## src/rtl/alu_pkg.sv

```systemverilog
// Shared encodings for the EX-stage ALU controller: ALU op codes, decode fields and
// multiply/divide FSM states.
package alu_pkg;

  localparam logic [3:0] OpAdd  = 4'd0;
  localparam logic [3:0] OpSub  = 4'd1;
  localparam logic [3:0] OpXor  = 4'd2;
  localparam logic [3:0] OpOr   = 4'd3;
  localparam logic [3:0] OpAnd  = 4'd4;
  localparam logic [3:0] OpSll  = 4'd5;
  localparam logic [3:0] OpSrl  = 4'd6;
  localparam logic [3:0] OpSra  = 4'd7;
  localparam logic [3:0] OpSlt  = 4'd8;
  localparam logic [3:0] OpSltu = 4'd9;

  localparam logic [1:0] UlaAdd   = 2'b00;
  localparam logic [1:0] UlaSub   = 2'b01;
  localparam logic [1:0] UlaRtype = 2'b10;
  localparam logic [1:0] UlaRsvd  = 2'b11;

  localparam logic [6:0] F7Base   = 7'b0000000;
  localparam logic [6:0] F7Alt    = 7'b0100000;
  localparam logic [6:0] F7MulDiv = 7'b0000001;

  localparam logic [2:0] F3Mul    = 3'd0;
  localparam logic [2:0] F3Mulh   = 3'd1;
  localparam logic [2:0] F3Mulhsu = 3'd2;
  localparam logic [2:0] F3Mulhu  = 3'd3;
  localparam logic [2:0] F3Div    = 3'd4;
  localparam logic [2:0] F3Divu   = 3'd5;
  localparam logic [2:0] F3Rem    = 3'd6;
  localparam logic [2:0] F3Remu   = 3'd7;

  typedef enum logic [1:0] {StIdle, StMul, StDiv, StDone} m_state_e;

endpackage

```

## src/rtl/muldiv_iter.sv

```systemverilog
// Unsigned iterative multiply (radix-2 shift-add) / restoring divide, one bit per cycle.
// acc holds {high, low} for multiply and {remainder, quotient} for divide.
module muldiv_iter
  import alu_pkg::*;
#(
  parameter int unsigned XLEN  = 32,
  parameter int unsigned CNT_W = $clog2(XLEN) + 1
) (
  input  logic                clk,
  input  logic                rst,
  input  logic                start,
  input  logic                is_div,
  input  logic                abort,
  input  logic [XLEN-1:0]     opnd_a,
  input  logic [XLEN-1:0]     opnd_b,
  output logic                last,
  output logic [2*XLEN-1:0]   acc_next
);

  logic [CNT_W-1:0]  cnt_q;
  logic [2*XLEN-1:0] acc_q;
  logic [XLEN-1:0]   b_q;
  logic              div_q;

  logic [XLEN:0]     sum;
  logic [XLEN:0]     shl;
  logic [XLEN-1:0]   diff;
  logic              ge;

  always_comb begin
    sum      = {1'b0, acc_q[2*XLEN-1:XLEN]} + (acc_q[0] ? {1'b0, b_q} : '0);
    shl      = acc_q[2*XLEN-1:XLEN-1];
    ge       = shl >= {1'b0, b_q};
    // Partial remainder stays below the divisor, so the low XLEN bits of the difference suffice.
    diff     = shl[XLEN-1:0] - b_q;
    if (div_q) begin
      acc_next = ge ? {diff, acc_q[XLEN-2:0], 1'b1} : {shl[XLEN-1:0], acc_q[XLEN-2:0], 1'b0};
    end else begin
      acc_next = {sum, acc_q[XLEN-1:1]};
    end
  end

  assign last = (cnt_q == CNT_W'(1));

  always_ff @(posedge clk) begin
    if (rst) begin
      cnt_q <= '0;
      acc_q <= '0;
      b_q   <= '0;
      div_q <= 1'b0;
    end else if (start) begin
      cnt_q <= CNT_W'(XLEN);
      acc_q <= {{XLEN{1'b0}}, opnd_a};
      b_q   <= opnd_b;
      div_q <= is_div;
    end else if (abort) begin
      cnt_q <= '0;
    end else if (cnt_q != '0) begin
      acc_q <= acc_next;
      cnt_q <= cnt_q - CNT_W'(1);
    end
  end

endmodule

```

## src/rtl/alu_ctrl_m.sv

```systemverilog
// EX-stage ALU controller: base/R-type decode plus an RV32M multiply/divide sequencer that
// stalls the pipeline while the iterative engine runs.
module alu_ctrl_m
  import alu_pkg::*;
#(
  parameter int unsigned XLEN  = 32,
  parameter int unsigned CNT_W = $clog2(XLEN) + 1
) (
  input  logic            clk,
  input  logic            rst,
  input  logic            valid,
  input  logic            flush,
  input  logic [1:0]      ula_op,
  input  logic [6:0]      funct7,
  input  logic [2:0]      funct3,
  input  logic [XLEN-1:0] op_a,
  input  logic [XLEN-1:0] op_b,
  output logic [3:0]      operation,
  output logic            m_op,
  output logic            err,
  output logic            stall,
  output logic            m_done,
  output logic [XLEN-1:0] m_result
);

  localparam logic [XLEN-1:0] MinInt = {1'b1, {(XLEN-1){1'b0}}};

  m_state_e          state_q;
  logic [2:0]        f3_q;
  logic              res_neg_q;
  logic [XLEN-1:0]   m_result_q;
  logic              m_done_q;

  logic              a_neg, b_neg, res_neg;
  logic [XLEN-1:0]   a_mag, b_mag;
  logic              div_zero, div_ovf, special;
  logic [XLEN-1:0]   special_res;
  logic              accept, start, last;
  logic [2*XLEN-1:0] acc_next, prod;
  logic [XLEN-1:0]   div_raw, final_res;

  always_comb begin
    operation = OpAdd;
    m_op      = 1'b0;
    err       = 1'b0;
    unique case (ula_op)
      UlaAdd:  operation = OpAdd;
      UlaSub:  operation = OpSub;
      UlaRsvd: operation = OpAdd;
      UlaRtype: begin
        if (funct7 == F7MulDiv) begin
          m_op = 1'b1;
        end else if (funct7 == F7Base) begin
          unique case (funct3)
            3'b000: operation = OpAdd;
            3'b001: operation = OpSll;
            3'b010: operation = OpSlt;
            3'b011: operation = OpSltu;
            3'b100: operation = OpXor;
            3'b101: operation = OpSrl;
            3'b110: operation = OpOr;
            3'b111: operation = OpAnd;
          endcase
        end else if (funct7 == F7Alt && funct3 == 3'b000) begin
          operation = OpSub;
        end else if (funct7 == F7Alt && funct3 == 3'b101) begin
          operation = OpSra;
        end else begin
          err = 1'b1;
        end
      end
    endcase
  end

  // The engine works on magnitudes; the sign is restored when the result is captured.
  always_comb begin
    a_neg = (funct3 inside {F3Mulh, F3Mulhsu, F3Div, F3Rem}) & op_a[XLEN-1];
    b_neg = (funct3 inside {F3Mulh, F3Div, F3Rem}) & op_b[XLEN-1];
    a_mag = a_neg ? -op_a : op_a;
    b_mag = b_neg ? -op_b : op_b;
    case (funct3)
      F3Rem:   res_neg = a_neg;
      F3Mul:   res_neg = 1'b0;
      default: res_neg = a_neg ^ b_neg;
    endcase
    div_zero    = (op_b == '0);
    div_ovf     = (funct3 == F3Div || funct3 == F3Rem) && op_a == MinInt && op_b == '1;
    special     = funct3[2] & (div_zero | div_ovf);
    if (funct3[1]) special_res = div_zero ? op_a : '0;
    else           special_res = div_zero ? '1 : op_a;
  end

  always_comb begin
    prod    = res_neg_q ? -acc_next : acc_next;
    div_raw = f3_q[1] ? acc_next[2*XLEN-1:XLEN] : acc_next[XLEN-1:0];
    if (f3_q[2])            final_res = res_neg_q ? -div_raw : div_raw;
    else if (f3_q == F3Mul) final_res = prod[XLEN-1:0];
    else                    final_res = prod[2*XLEN-1:XLEN];
  end

  assign accept = valid & m_op & ~err & ~flush & (state_q == StIdle);
  assign start  = accept & ~special;
  assign stall  = valid & m_op & ~err & (state_q != StDone) & ~flush;
  assign m_done   = m_done_q & ~flush;
  assign m_result = m_result_q;

  muldiv_iter #(
    .XLEN  (XLEN),
    .CNT_W (CNT_W)
  ) u_iter (
    .clk      (clk),
    .rst      (rst),
    .start    (start),
    .is_div   (funct3[2]),
    .abort    (flush),
    .opnd_a   (a_mag),
    .opnd_b   (b_mag),
    .last     (last),
    .acc_next (acc_next)
  );

  always_ff @(posedge clk) begin
    if (rst) begin
      state_q    <= StIdle;
      f3_q       <= '0;
      res_neg_q  <= 1'b0;
      m_result_q <= '0;
      m_done_q   <= 1'b0;
    end else begin
      m_done_q <= 1'b0;
      unique case (state_q)
        StIdle: begin
          if (accept) begin
            f3_q      <= funct3;
            res_neg_q <= res_neg;
            if (special) begin
              m_result_q <= special_res;
              m_done_q   <= 1'b1;
              state_q    <= StDone;
            end else begin
              state_q <= funct3[2] ? StDiv : StMul;
            end
          end
        end
        StMul, StDiv: begin
          if (flush) begin
            state_q <= StIdle;
          end else if (last) begin
            m_result_q <= final_res;
            m_done_q   <= 1'b1;
            state_q    <= StDone;
          end
        end
        StDone: state_q <= StIdle;
      endcase
    end
  end

endmodule

```

## config.mk

```make
export PLATFORM = ihp-sg13g2
export DESIGN_NAME = alu_ctrl_m
export DESIGN_NICKNAME = d
export VERILOG_FILES = /design/src/rtl/alu_pkg.sv /design/src/rtl/muldiv_iter.sv /design/src/rtl/alu_ctrl_m.sv
export SDC_FILE = /design/constraint.sdc
export NUM_CORES = 1
export LEC_CHECK = 0
export BUFFER_PORTS_ARGS = -buffer_cell sg13g2_buf_4
export CAP_MARGIN = 30
export CORE_MARGIN = 25
export CORE_UTILIZATION = 66
export CTS_BUF_LIST = sg13g2_buf_4 sg13g2_buf_8
export CTS_CLUSTER_SIZE = 5
export DETAILED_ROUTE_END_ITERATION = 7
export GPL_ROUTABILITY_DRIVEN = 0
export PLACE_DENSITY = 0.85
export SETUP_SLACK_MARGIN = 0.4
export SYNTH_ARGS = -nofsm -noshare
export SYNTH_HDL_FRONTEND = slang
export SYNTH_SLANG_ARGS = --single-unit
```

## constraint.sdc

```tcl
create_clock -name clk -period 3.4 [get_ports clk]
set_input_delay 0.17 -clock clk [delete_from_list [all_inputs] [get_ports clk]]
set_output_delay 0.17 -clock clk [all_outputs]
set_load 0.02 [all_outputs]
```

==> results.json <==
{
  "cts_buffer_depth": 3,
  "grt_pass1_wl_um": 167000,
  "yosysTopAreaCellShare_pct": 18.30,
  "cpPeakStageDelay_ns": 0.22,
  "die_w_um": 290.0,
  "wl_per_cell_um": 29.24,
  "fillers": 2486,
  "postSynthAreaPerCell_um2": 11.22,
  "fin_ws_ns": -0.02244,
  "clock-sinks": 142,
  "drt_iter0_drc": 3301,
  "cp-start-kind": "flop",
  "drive_gt1_share_pct": 13.39,
  "hold_viol_final": 0,
  "seq_area_frac_synth_pct": 18.30,
  "slowest_stage": "dfrbpq_2",
  "synth_common_cells": "420 x nor2_1, 386 x nand2_1, 378 x a21oi_1, 303 x buf_1, 278 x o21ai_1",
  "grt_max_degree": 17,
  "rsz0062_at_grt": "true",
  "violations": "fanout limit, setup timing",
  "cts_buffers": 49,
  "synthesis.instances": 3388,
  "fin_crit_sh_pct": 100.7,
  "via_count": 27810,
  "period_needed_ns": 3.422,
  "postRouteAntennaNets": 0,
  "antenna_found_initial": 0,
  "first_pass_iters": 7,
  "crit_path_end_kind": "flop",
  "wl_metal3_um": 46290,
  "r2r_slack_ns": -0.02,
  "root_buffer": "buf_8",
  "dpl_cell_area_um2": 39610,
  "status": "finished with violations",
  "worstHoldPathType": "in2reg",
  "p_per_area_nw_per_um2": 121.6,
  "holdPathStages": 2,
  "synth.distinct_cells": 42,
  "grt_overflow": 0,
  "tightestPinTransition_ns": 0.5003,
  "yosysMostFrequentCell": "nor2_1",
  "initial_core_util_pct": 66.65,
  "metal4WireLength_um": 19550,
  "yosys_warnings": 1,
  "antenna_cells": 0,
  "hpwlAfterDp_um": 87070,
  "crit_fanout": 6,
  "power_w": 0.005312,
  "post_drt_via_cell_ratio": 7.137,
  "clkSlewWorstSetupHoldPaths_ns": 0.03,
  "skew_ns": 0.01288,
  "die_area_um2": 84110,
  "ios": 120,
  "final_cell_area_um2": 43700,
  "ir_worst_vdd_mv": 4.922,
  "port_buffers": 119,
  "grt_pass1_vias": 24490,
  "coreArea_um2": 57040,
  "arrival_ns": 3.59,
  "synthTopCellsByArea": "dfrbpq_1 18%, a21oi_1 9.0%, nor2_1 8.0%",
  "slew_viol_final": 0,
  "cap_violations": 0,
  "drv_fanout": 1,
  "ys_ff_latch": 142,
  "fmaxAchievable_mhz": 292.2,
  "synthFlopType": "dfrbpq_1",
  "final_util_pct": 76.61,
  "cp_data_required_time_ns": 3.57,
  "die_h_um": 290.0,
  "setup_viol": 2,
  "wirelength_um": 114000,
  "cts_tree": "built",
  "synth_area_um2": 38020,
  "yosysTopAreaCell": "dfrbpq_1",
  "area_growth_pct": 14.94,
  "path_cells": "nand2b_2 -> buf_2 -> nand4_1 -> buf_4 -> nor3_1 -> o21ai_1 -> and4_2 -> o21ai_1 -> buf_1 -> nand4_1 -> xnor2_1 -> o21ai_1 -> nand4_1 -> buf_2 -> buf_4 -> buf_8 -> or2_1 -> nor2_2 -> nor3_2 -> nor4_2 -> a22oi_1 -> or2_1 -> a221oi_1",
  "n_tap_cell": 0,
  "clk_latency_ns": 0.32,
  "slew_headroom_pct": 80.05,
  "power.leakage_nw": 1129,
  "pre_cts_ws_ns": -0.2129,
  "nets": 3965,
  "drc": 0,
  "metal2_length_um": 47080,
  "tns_ns": -0.02257,
  "grt.total_usage_pct": 16.54,
  "r2r_cells": 23,
  "crit_type": "reg2reg",
  "cts_max_level": 5,
  "row_count": 63
}
registers in the layout, indices dropped and copies added, names as in the netlist:
register	flops
u_iter.acc_q	64
m_result	32
u_iter.b_q	32
u_iter.cnt_q	6
f3_q	3
state_q	2
m_done_q	1
res_neg_q	1
u_iter.div_q	1
power breakdown:
group / internal, W / switching, W / total, W
sequential: 0.00231 / 0.0000210 / 0.00233
clock: 0.00107 / 0.000664 / 0.00173
combinational: 0.000457 / 0.000792 / 0.00125
total: 0.00383 / 0.00148 / 0.00531
cells in the final DEF, fill, tap and decap left out, types with 73 or more instances in the layout:
| cell type | synthesis | layout |
|---|---|---|
| nand2_1 | 386 | 377 |
| tiehi | 1 | 142 |
| xnor2_1 | 112 | 112 |
| buf_1 | 303 | 523 |
| nor2_1 | 420 | 403 |
| buf_4 | 57 | 141 |
| o21ai_1 | 278 | 278 |
| a221oi_1 | 73 | 73 |
| a21oi_1 | 378 | 345 |
| dfrbpq_1 | 142 | 112 |
| nand3_1 | 101 | 101 |
| nor3_1 | 136 | 115 |
| inv_1 | 82 | 93 |
| a21o_1 | 77 | 75 |
| buf_2 | 101 | 109 |
path summary, 6_finish.rpt:
path                    startpoint               to
hold / removal               flush  u_iter.cnt_q[2]
setup reg to reg  u_iter.acc_q[44]     m_result[15]
hold reg to reg       m_result[12]     m_result[12]
setup / recovery  u_iter.acc_q[44]     m_result[15]
what timing repair did:
action,in CTS,in global routing
resized for setup,152,94
hold buffers,0,0
pin swaps,129,95
setup buffers,162,63
setup endpoints to repair,32,60
layer usage:
layer | vias to the layer above | track usage (%) | share of wire (%)
Metal2 | 12350 | 40.04 | 41
Metal5 | - | 0.1298 | 0.91
Metal3 | 2815 | 24.29 | 41
Metal1 | 12510 | - | -
Metal4 | 138 | 3.669 | 17
worst max-delay path, delay by kind of cell (launching register included):
kind / cells / cell delay (ns)
compound gates: 5 / 0.79
xor+xnor: 1 / 0.21
buf+inv: 6 / 0.61
flops: 1 / 0.22
simple gates: 11 / 1.43
cell families after synthesis:
group	Yosys count	synth area share [%]
muxes	54	2.682
buffers and inverters	569	13.04
DFF	142	18.30
xor gates and xnor gates	165	6.300
AOI/OAI and AO/OA	878	23.16
and+or+nand+nor	1579	36.50
other	1	0.01909
cell type report:
cell class              count  area (um^2)  area share, %
multi-input cells        2676        26760          61.23
tie cells                 142         1031          2.358
repair buffers            788         7185          16.44
clock inverters            14        76.20         0.1744
flip-flops and latches    142         7011          16.04
inverters                  86        484.4          1.109
clock buffers              49         1156          2.645
stage by stage:
stage               hold slack, ns  instances
global placement            0.2793       3609
finish                     0.02628       3897
CTS                       0.001036       3834
detailed placement          0.2833       3609
floorplan                   0.2831       3529
global route              0.001138       3897
No activity file was read; power rests on OpenSTA's default activity.
